==> src/rtl/sync_debounce.sv <==
// sync_debounce: per-channel multi-stage synchroniser followed by a stable-count debouncer
// with registered level and one-cycle rise/fall pulses.
module sync_debounce #(
    parameter int               WIDTH       = 3,
    parameter int               DEPTH       = 3,
    parameter int               STABLE      = 4,
    parameter logic [WIDTH-1:0] RESET_VALUE = '0
) (
    input  logic             i_clk,
    input  logic             i_reset,
    input  logic [WIDTH-1:0] iv_input,
    output logic [WIDTH-1:0] ov_level,
    output logic [WIDTH-1:0] ov_rise,
    output logic [WIDTH-1:0] ov_fall
);
    localparam int CW = STABLE > 1 ? $clog2(STABLE) : 1;
    logic [WIDTH-1:0] sync [DEPTH];
    logic [CW-1:0]    count [WIDTH];
    logic [WIDTH-1:0] s;
    assign s = sync[DEPTH-1];
    always_ff @(posedge i_clk) begin
        if (i_reset) begin
            for (int k = 0; k < DEPTH; k++) sync[k] <= RESET_VALUE;
            for (int n = 0; n < WIDTH; n++) count[n] <= '0;
            ov_level <= RESET_VALUE;
            ov_rise  <= '0;
            ov_fall  <= '0;
        end else begin
            sync[0] <= iv_input;
            for (int k = 1; k < DEPTH; k++) sync[k] <= sync[k-1];
            for (int n = 0; n < WIDTH; n++) begin
                ov_rise[n] <= 1'b0;
                ov_fall[n] <= 1'b0;
                // a matching sample drops any partial count, so there is no carry-over
                if (s[n] == ov_level[n]) begin
                    count[n] <= '0;
                end else if (count[n] == CW'(STABLE - 1)) begin
                    count[n]    <= '0;
                    ov_level[n] <= s[n];
                    ov_rise[n]  <= s[n];
                    ov_fall[n]  <= ~s[n];
                end else begin
                    count[n] <= count[n] + CW'(1);
                end
            end
        end
    end
endmodule

==> config.mk <==
export PLATFORM = asap7
export DESIGN_NAME = sync_debounce
export DESIGN_NICKNAME = d
export VERILOG_FILES = /design/src/rtl/sync_debounce.sv
export SDC_FILE = /design/constraint.sdc
export NUM_CORES = 1
export LEC_CHECK = 0
export BUFFER_PORTS_ARGS = -buffer_cell BUFx4_ASAP7_75t_R
export CORE_MARGIN = 1.5
export CORE_UTILIZATION = 50
export CORNER = TC
export CTS_BUF_LIST = BUFx2_ASAP7_75t_R
export DETAILED_ROUTE_END_ITERATION = 7
export PLACE_DENSITY = 0.82
export SYNTH_ARGS = -nofsm -noshare
export SYNTH_HDL_FRONTEND = slang
export SYNTH_SLANG_ARGS = --single-unit
==> constraint.sdc <==
# times in ps, capacitances in fF
create_clock -name i_clk -period 290 [get_ports i_clk]
set_input_delay 58 -clock i_clk [delete_from_list [all_inputs] [get_ports i_clk]]
set_output_delay 58 -clock i_clk [all_outputs]
set_load 10 [all_outputs]
==> impl_metrics.py, run 1 <==
metrics = {
    "outcome": {
        "status": "finished, final reports clean",
    },
    "worst_hold_path": {
        "min_path_type": "in -> reg",
        "whs_path_depth": 2,
        "holdPathEnd": "sync[0][2]$_SDFF_PP0_",
        "hp-start": "iv_input[2]",
    },
    "clock_tree": {
        "htree_levels": 1,
        "cts_setup_buffers": 0,
        "ctsHoldBuffers": 0,
        "cts_tree": "built",
        "clockBufferDepth": 2,
        "cts-resized-gates": 0,
        "cts_num_sinks": 24,
        "root_buffer": "BUFx2",
        "clk_latency_ps": 48,
        "clk_pin_slew_ps": 36,
        "cts_buffers": 3,
    },
    "power_and_ir_drop": {
        "vdd_drop_max_mv": 4.377,
        "p_switching_mw": 0.03027,
        "seqPwrFrac_pct": 69.9,
        "p_per_area_nw_per_um2": 9843,
        "p_int_mw": 0.1125,
        "total_power_mw": 0.1428,
        "p_comb_share_pct": 4.2,
        "p_leak_nw": 12.95,
        "power_frac_clock_pct": 25.9,
        "swShare_pct": 21.20,
    },
    "synth": {
        "synthesis.area_per_instance_um2": 0.1594,
        "synth_compound_area_share_pct": 5.627,
        "async_reset_ff_share_pct": 0,
        "syn_nets": 83,
        "synth_most_common_cell": "DFFHQNx1",
        "yosys_register_bits": 24,
        "synthAdderAreaFrac_pct": 0,
        "synth_top_flop_cell": "DFFHQNx1",
        "ys_seq_area_share_pct": 56.27,
        "synth_top_cell_by_area": "DFFHQNx1",
        "synth_xor_area_share_pct": 7.737,
        "synth_comb_area_leader": "simple AND/OR/NAND/NOR gates",
        "yosysWarnings": 2,
        "synth-simple-area-share_pct": 20.75,
        "ys_types": 12,
        "synth_common_cells": "DFFHQNx1, AND3x1, INVx1",
        "synth.cell_area_um2": 12.44,
        "syn_inst": 78,
        "yosysTopAreaCellShare_pct": 56.27,
        "synth_area_leaders": "DFFHQNx1, AND3x1, XOR2x2",
    },
    "setup_path": {
        "r2r-start": "count[2][0]$_SDFF_PN0_",
        "crit_path_top_delay_cell": "DFFHQNx1",
        "critPathMaxStageDelay_ps": 72,
        "endpoint_kind": "primary output",
        "cp.required_ps": 232,
        "r2r_slack_ps": 138,
        "worstPathMaxFanout": 4,
        "crit_buf_inv": 2,
        "timing.rr.end": "count[2][1]$_SDFF_PN0_",
        "crit_family": "flip-flops",
        "crit_arrival_ps": 179,
        "reg2reg_depth": 2,
        "critPathLaunchType": "flip-flop",
        "crit_path_cell_trace": "INVx1, BUFx4",
        "critPathKind": "reg -> out",
    },
    "timing": {
        "timing.final.crit_period_ps": 236.6,
        "whs_ps": 30.15,
        "period_share_pct": 81.59,
        "rsz0062_at_grt": "false",
        "max_freq_mhz": 4227,
        "maxSlewHeadroom_pct": 82.72,
        "tightest_slew_ps": 55.30,
        "tns_ps": 0,
        "slew_viol_final": 0,
        "finalHoldViolCount": 0,
        "fin_skew_ps": 4.259,
        "finalSetupViolCount": 0,
        "layout_setup_ws_ps": 53.40,
    },
    "floorplanning": {
        "start_util_pct": 51.51,
        "die_h_um": 7.987,
        "fp.coreArea_um2": 24.14,
        "rows": 18,
        "die_area_um2": 63.79,
        "die_x_um": 7.987,
        "ios": 14,
    },
    "routing": {
        "wl_um": 144,
        "first_iter_violations": 4,
        "vias": 615,
        "viasPerCell": 4.805,
        "drc": 0,
        "drtPass1Iterations": 2,
        "avgRoutedWirePerCell_um": 1.125,
        "antenna_left": 0,
    },
    "placed_design": {
        "io_buffers": 13,
        "gp_congestion": 0.4657,
        "placed_area_um2": 14.29,
        "dp_hpwl_um": 117.3,
        "dpl_worst_slack_ps": 111.0,
    },
    "cells_and_area": {
        "n_antenna_cell": 0,
        "drive_above_1_share_pct": 34.78,
        "syn_to_final_growth_pct": 16.64,
        "fillers": 134,
        "nNetsFinal": 99,
        "final_cell_area_um2": 14.51,
    },
    "flow_run": {
        "cap_viol_max_count": 0,
    },
    "global_routing": {
        "grt_pass1_wl_um": 250,
        "overflow": 0,
        "grt_pass1_vias": 626,
        "grt_max_degree": 13,
        "grt_usage_pct": 3.069,
    },
}
-- logic make-up after synthesis --
family                 after synthesis
buffers and inverters               15
flip-flops                          24
AND/OR/NAND/NOR                     27
XOR/XNOR                             6
AO/OA/AOI/OAI                        6
-- area by class of cell --
class                           instances  area (um2)  area share (%)
Multi-Input combinational cell         39       4.243           29.25
Inverter                               13      0.6707           4.623
Sequential cell                        24       6.998           48.24
Tap cell                               36       1.050           7.236
Clock buffer                            3      0.2187           1.508
Timing Repair Buffer                   13       1.327           9.146
-- per-stage QoR --
stage	cells	utilization (%)
2_1_floorplan	78	-
3_3_place_gp	125	59.18
3_5_place_dp	125	59.18
4_1_cts	128	60.08
5_1_grt	128	60.08
6_report	128	60.08
-- flip-flops by register name, summed over array words and instances (netlist names) --
register	flops
ov_fall	3
ov_level	3
count	6
sync	9
ov_rise	3
-- power by group through the flow --
stage               clock network (mW)  logic [mW]  registers, mW
finish                          0.0370     0.00604         0.0997
detailed placement                   0     0.00609          0.104
CTS                             0.0380     0.00610         0.0997
global route                    0.0404     0.00629         0.0998
floorplan                            0     0.00635          0.104
global placement                     0     0.00602          0.104
-- layout by cell type, fill, tap and decap left out, drive strengths merged --
master and instances:
OR2 3, INV 13, NOR2 6, NOR3 3
OA211 3, DFFHQN 24, AND2 3, XOR2 6
BUF 16, OAI21 3, AND3 12
-- per-layer routing --
layer  track usage, %  vias to the layer above  part of all wire (%)  wire length, um
M2              5.787                      312                    39               56
M7                  0                        -                     0                0
M3              5.472                       22                    48               69
M1                  -                      271                     -                -
M6                  0                        0                     0                0
M4              1.812                       10                   7.6               11
M5              2.160                        0                   4.9                7
-- how the worst max path moves through the flow --
| stage | slack (ps) | cells past startpoint | start | end |
|---|---|---|---|---|
| 6_report | 53 | 2 | ov_level[0]$_SDFFE_PP0P_ | ov_level[0] |
| 5_1_grt | 45 | 2 | ov_level[0]$_SDFFE_PP0P_ | ov_level[0] |
| 4_1_cts | 51 | 2 | ov_level[0]$_SDFFE_PP0P_ | ov_level[0] |
| 3_5_place_dp | 111 | 2 | ov_level[0]$_SDFFE_PP0P_ | ov_level[0] |
| 3_3_place_gp | 114 | 2 | ov_level[0]$_SDFFE_PP0P_ | ov_level[0] |
| 2_1_floorplan | 113 | 2 | ov_level[0]$_SDFFE_PP0P_ | ov_fall[0]$_SDFF_PP0_ |
No activity file was read; power rests on OpenSTA's default activity.
==> run 2, diff against run 1 <==
- ABC_AREA: default -> 1
- PLACE_DENSITY: 0.82 -> 0.81
- clock period: 290 -> 220 ps (I/O delays scaled with it)
==> impl_metrics.py, run 2 <==
metrics = {
    "floorplanning": {
        "rows": 18,
        "start_util_pct": 52.93,
        "fp.coreArea_um2": 24.41,
        "die_x_um": 8.082,
        "ios": 14,
        "die_area_um2": 65.32,
        "die_h_um": 8.082,
    },
    "synth": {
        "async_reset_ff_share_pct": 0,
        "yosys_register_bits": 24,
        "syn_inst": 89,
        "yosysTopAreaCellShare_pct": 54.18,
        "synth_top_cell_by_area": "DFFHQNx1",
        "syn_nets": 94,
        "yosysWarnings": 2,
        "synth_area_leaders": "DFFHQNx1, NOR2x1, AOI21x1",
        "synth_most_common_cell": "DFFHQNx1",
        "synthesis.area_per_instance_um2": 0.1451,
        "ys_types": 15,
        "ys_seq_area_share_pct": 54.18,
        "synth_top_flop_cell": "DFFHQNx1",
        "synth_common_cells": "DFFHQNx1, NOR2x1, INVx1",
        "synth.cell_area_um2": 12.92,
    },
    "power_and_ir_drop": {
        "p_leak_nw": 13.72,
        "vdd_drop_max_mv": 5.068,
        "p_per_area_nw_per_um2": 12190,
    },
    "setup_path": {
        "cp.required_ps": 176,
        "timing.rr.end": "count[1][0]$_SDFF_PN0_",
        "crit_path_top_delay_cell": "DFFHQNx1",
        "r2r-start": "ov_level[1]$_SDFFE_PP0P_",
        "crit_path_cell_trace": "INVx3, BUFx4",
        "critPathKind": "reg -> out",
        "worstPathMaxFanout": 3,
        "critPathMaxStageDelay_ps": 67,
        "endpoint_kind": "primary output",
        "crit_family": "flip-flops",
        "r2r_slack_ps": 66,
        "critPathLaunchType": "flip-flop",
        "crit_buf_inv": 2,
        "crit_arrival_ps": 168,
        "reg2reg_depth": 3,
    },
    "cells_and_area": {
        "mostFrequentLayoutCells": "DFFHQNx1, NOR2x1, INVx1, BUFx4, NAND2x1",
        "syn_to_final_growth_pct": 19.52,
        "regMostFlops": "sync",
        "final_cell_area_um2": 15.44,
        "final_cells": 141,
        "n_antenna_cell": 0,
        "final_common_cell": "DFFHQNx1",
        "drive_above_1_share_pct": 29.52,
        "top_regs": "sync: 9 flops, count: 6 flops",
        "nNetsFinal": 112,
        "largest_register_ffs": 9,
        "final_core_util_pct": 63.26,
    },
    "placed_design": {
        "placed_area_um2": 15.03,
        "gp_congestion": 0.4766,
        "dp_hpwl_um": 114.7,
        "io_buffers": 13,
        "place_inst": 136,
    },
    "routing": {
        "wl_um": 135,
        "wl_m3_um": 59,
        "wl_m4_um": 11,
        "first_iter_violations": 22,
        "wl_m2_um": 61,
        "vias": 639,
        "drc": 0,
        "antenna_left": 0,
        "avgRoutedWirePerCell_um": 0.9574,
        "drtPass1Iterations": 2,
        "viasPerCell": 4.532,
    },
    "clock_tree": {
        "cts_buffers": 3,
        "htree_levels": 1,
        "root_buffer": "BUFx2",
        "ctsHoldBuffers": 0,
        "cts_tree": "built",
        "clk_pin_slew_ps": 37,
        "clk_latency_ps": 47,
        "clockBufferDepth": 2,
        "cts_num_sinks": 24,
    },
    "worst_hold_path": {
        "holdPathEnd": "sync[0][2]$_SDFF_PP0_",
        "min_path_type": "in -> reg",
        "hp-start": "iv_input[2]",
        "whs_path_depth": 3,
    },
    "timing": {
        "rsz0062_at_grt": "false",
        "period_share_pct": 96.45,
        "fin_skew_ps": 3.921,
        "timing.final.crit_period_ps": 212.2,
        "finalSetupViolCount": 0,
        "finalHoldViolCount": 0,
        "maxSlewHeadroom_pct": 83.13,
        "max_freq_mhz": 4713,
        "slew_viol_final": 0,
        "tns_ps": 0,
        "tightest_slew_ps": 53.97,
    },
    "global_routing": {
        "overflow": 0,
        "grt_max_degree": 16,
        "grt_usage_pct": 2.787,
        "grt_pass1_vias": 640,
        "grt_pass1_wl_um": 239,
    },
    "flow_run": {
        "cap_viol_max_count": 0,
    },
    "outcome": {
        "status": "finished, final reports clean",
    },
}
## run 2: metal layers
layer / up-vias / track usage (%) / part of all wire, %
M3: 22 / 5.079 / 44
M2: 313 / 5.802 / 45
M7: - / 0 / 0
M6: 0 / 0 / 0
M1: 296 / - / -
M4: 8 / 1.488 / 8.1
M5: 0 / 1.323 / 2.2
## run 2: where the power goes
part	leakage, nW	internal, mW	switching, mW
Sequential	5.30	0.130	0.00168
Combinational	8.22	0.00344	0.00409
Clock	0.205	0.0143	0.0347
Total	13.7	0.148	0.0405
## run 2: repair_timing
item,CTS,global route
setup buffers,0,2
gates resized for setup,0,1
endpoints found under the setup margin,0,3
endpoints found under the hold margin,0,0
## run 2: how the worst max path moves through the flow
stage,slack (ps),to,from,cells after the start
final,8,ov_level[0],ov_level[0]$_SDFFE_PP0P_,2
after global routing,2,ov_level[0],ov_level[0]$_SDFFE_PP0P_,2
after CTS,4,ov_level[2],ov_level[2]$_SDFFE_PP0P_,2
after detailed placement,53,count[0][0]$_SDFF_PN0_,i_reset,3
after global placement,54,count[0][0]$_SDFF_PN0_,i_reset,3
after floorplan,54,count[0][0]$_SDFF_PN0_,ov_level[0]$_SDFFE_PP0P_,3
## run 2: worst register-to-register path, stage by stage (launching register included)
cell and delay [ps]:
DFFHQNx1 67, BUFx3 27, AOI21x1 20, AND3x2 33
## run 2: per-stage QoR
| stage | hold WS [ps] | power, mW | worst slack (ps) |
|---|---|---|---|
| floorplan | 46.26 | 0.1438 | 54.24 |
| detailed placement | 49.72 | 0.1450 | 52.68 |
| global route | 11.51 | 0.1927 | 1.842 |
| CTS | 13.88 | 0.1896 | 3.654 |
| global placement | 49.22 | 0.1448 | 54.14 |
| finish | 14.73 | 0.1882 | 7.819 |
## run 2: final cells by class
| cell class | count | area, um2 |
|---|---|---|
| clock buffers | 3 | 0.2187 |
| multi-input cells | 49 | 4.986 |
| repair buffers | 15 | 1.516 |
| well taps | 36 | 1.050 |
| inverters | 14 | 0.6707 |
| fillers | 130 | 8.967 |
| flip-flops and latches | 24 | 6.998 |
## run 2: cell families after synthesis
| kind of cell | share of synthesized area, % |
|---|---|
| simple gates | 26.75 |
| flops | 54.18 |
| buf+inv | 7.223 |
| compound gates | 8.126 |
| xor+xnor | 3.725 |
==> run 3, diff against run 2 <==
- CTS_CLUSTER_SIZE: default -> 28
- PLACE_DENSITY: 0.81 -> 0.79
==> impl_metrics.py, run 3 (synthesis gave the netlist of run 2 again) <==
metrics = {
    "outcome": {
        "status": "finished, final reports clean",
    },
    "clock_tree": {
        "cts_tree": "built",
        "clockBufferDepth": 2,
        "cts_num_sinks": 24,
        "clk_latency_ps": 49,
        "htree_levels": 1,
        "ctsHoldBuffers": 0,
        "cts_setup_buffers": 0,
        "clk_pin_slew_ps": 40,
        "cts_buffers": 3,
        "cts-resized-gates": 0,
        "root_buffer": "BUFx2",
    },
    "routing": {
        "drc": 0,
        "avgRoutedWirePerCell_um": 0.9720,
        "drtPass1Iterations": 2,
        "first_iter_violations": 10,
        "wl_um": 139,
        "viasPerCell": 4.664,
        "vias": 667,
        "antenna_left": 0,
    },
    "power_and_ir_drop": {
        "vdd_drop_max_mv": 5.505,
        "total_power_mw": 0.1937,
        "p_leak_nw": 13.97,
        "p_per_area_nw_per_um2": 12420,
    },
    "placed_design": {
        "gp_congestion": 0.4692,
        "place_inst": 136,
        "dpl_worst_slack_ps": 51.31,
        "dp_hpwl_um": 119.6,
        "io_buffers": 13,
    },
    "timing": {
        "slew_viol_final": 0,
        "timing.final.crit_period_ps": 214.3,
        "tns_ps": 0,
        "finalHoldViolCount": 0,
        "max_freq_mhz": 4667,
        "rsz0062_at_grt": "false",
        "period_share_pct": 97.40,
        "whs_ps": 11.40,
        "finalSetupViolCount": 0,
        "maxSlewHeadroom_pct": 83.01,
        "tightest_slew_ps": 54.36,
        "fin_skew_ps": 4.414,
        "layout_setup_ws_ps": 5.722,
    },
    "cells_and_area": {
        "top_regs": "sync: 9 flops, count: 6 flops",
        "mostFrequentLayoutCells": "DFFHQNx1, NOR2x1, BUFx4, INVx1, NAND2x1",
        "final_common_cell": "DFFHQNx1",
        "n_antenna_cell": 0,
        "syn_to_final_growth_pct": 20.65,
        "drive_above_1_share_pct": 30.84,
        "largest_register_ffs": 9,
        "final_cells": 143,
        "regMostFlops": "sync",
        "nNetsFinal": 113,
    },
    "setup_path": {
        "crit_arrival_ps": 170,
        "critPathMaxStageDelay_ps": 68,
        "crit_buf_inv": 2,
        "crit_family": "flip-flops",
        "critPathLaunchType": "flip-flop",
        "cp.required_ps": 176,
        "endpoint_kind": "primary output",
        "crit_path_cell_trace": "INVx3, BUFx4",
        "worstPathMaxFanout": 3,
        "crit_path_top_delay_cell": "DFFHQNx1",
        "critPathKind": "reg -> out",
    },
    "floorplanning": {
        "die_h_um": 8.082,
        "die_x_um": 8.082,
        "die_area_um2": 65.32,
        "fp.coreArea_um2": 24.41,
        "start_util_pct": 52.93,
        "ios": 14,
        "rows": 18,
    },
    "global_routing": {
        "grt_max_degree": 16,
        "grt_usage_pct": 2.959,
        "grt_pass1_vias": 660,
        "grt_pass1_wl_um": 254,
        "overflow": 0,
    },
    "worst_hold_path": {
        "min_path_type": "in -> reg",
    },
    "flow_run": {
        "cap_viol_max_count": 0,
    },
}
run 3: layout make-up:
type                       count  area [um2]
tap                           36       1.050
clock buffer                   3      0.2187
sequential                    24       6.998
multi-input combinational     49       4.986
fill                         126       8.821
timing repair buffer          16       1.589
clock inverter                 1     0.07290
inverter                      14      0.6707
run 3: power by group:
| group | leakage, nW | switching [mW] | internal, mW |
|---|---|---|---|
| combinational | 8.39 | 0.00420 | 0.00344 |
| sequential | 5.30 | 0.00169 | 0.130 |
| clock | 0.281 | 0.0384 | 0.0161 |
| total | 14.0 | 0.0443 | 0.149 |
run 3: worst paths after layout:
check	slack [ps]	from	endpoint	cells past startpoint
setup reg to reg	63	ov_level[2]$_SDFFE_PP0P_	count[2][0]$_SDFF_PN0_	3
setup / recovery	6	ov_level[0]$_SDFFE_PP0P_	ov_level[0]	2
hold reg to reg	45	sync[0][1]$_SDFF_PP0_	sync[0][4]$_SDFF_PP0_	1
hold / removal	11	iv_input[0]	sync[0][0]$_SDFF_PP0_	3
run 3: tightest hold or removal path: cells and delay by family:
family,cells,cell delay [ps]
buffers and inverters,2,30
AND/OR/NAND/NOR,1,8
run 3: per-stage QoR:
stage | instance area, um2 | util [%]
floorplan | 12.92 | -
global placement | 15.03 | 61.59
detailed placement | 15.03 | 61.59
CTS | 15.32 | 62.78
global route | 15.59 | 63.86
finish | 15.59 | 63.86
run 3: layer usage:
metal,wire [um],track usage [%]
M4,11,1.922
M5,3,1.134
M3,65,5.685
M7,0,0
M6,0,0
M2,58,5.757
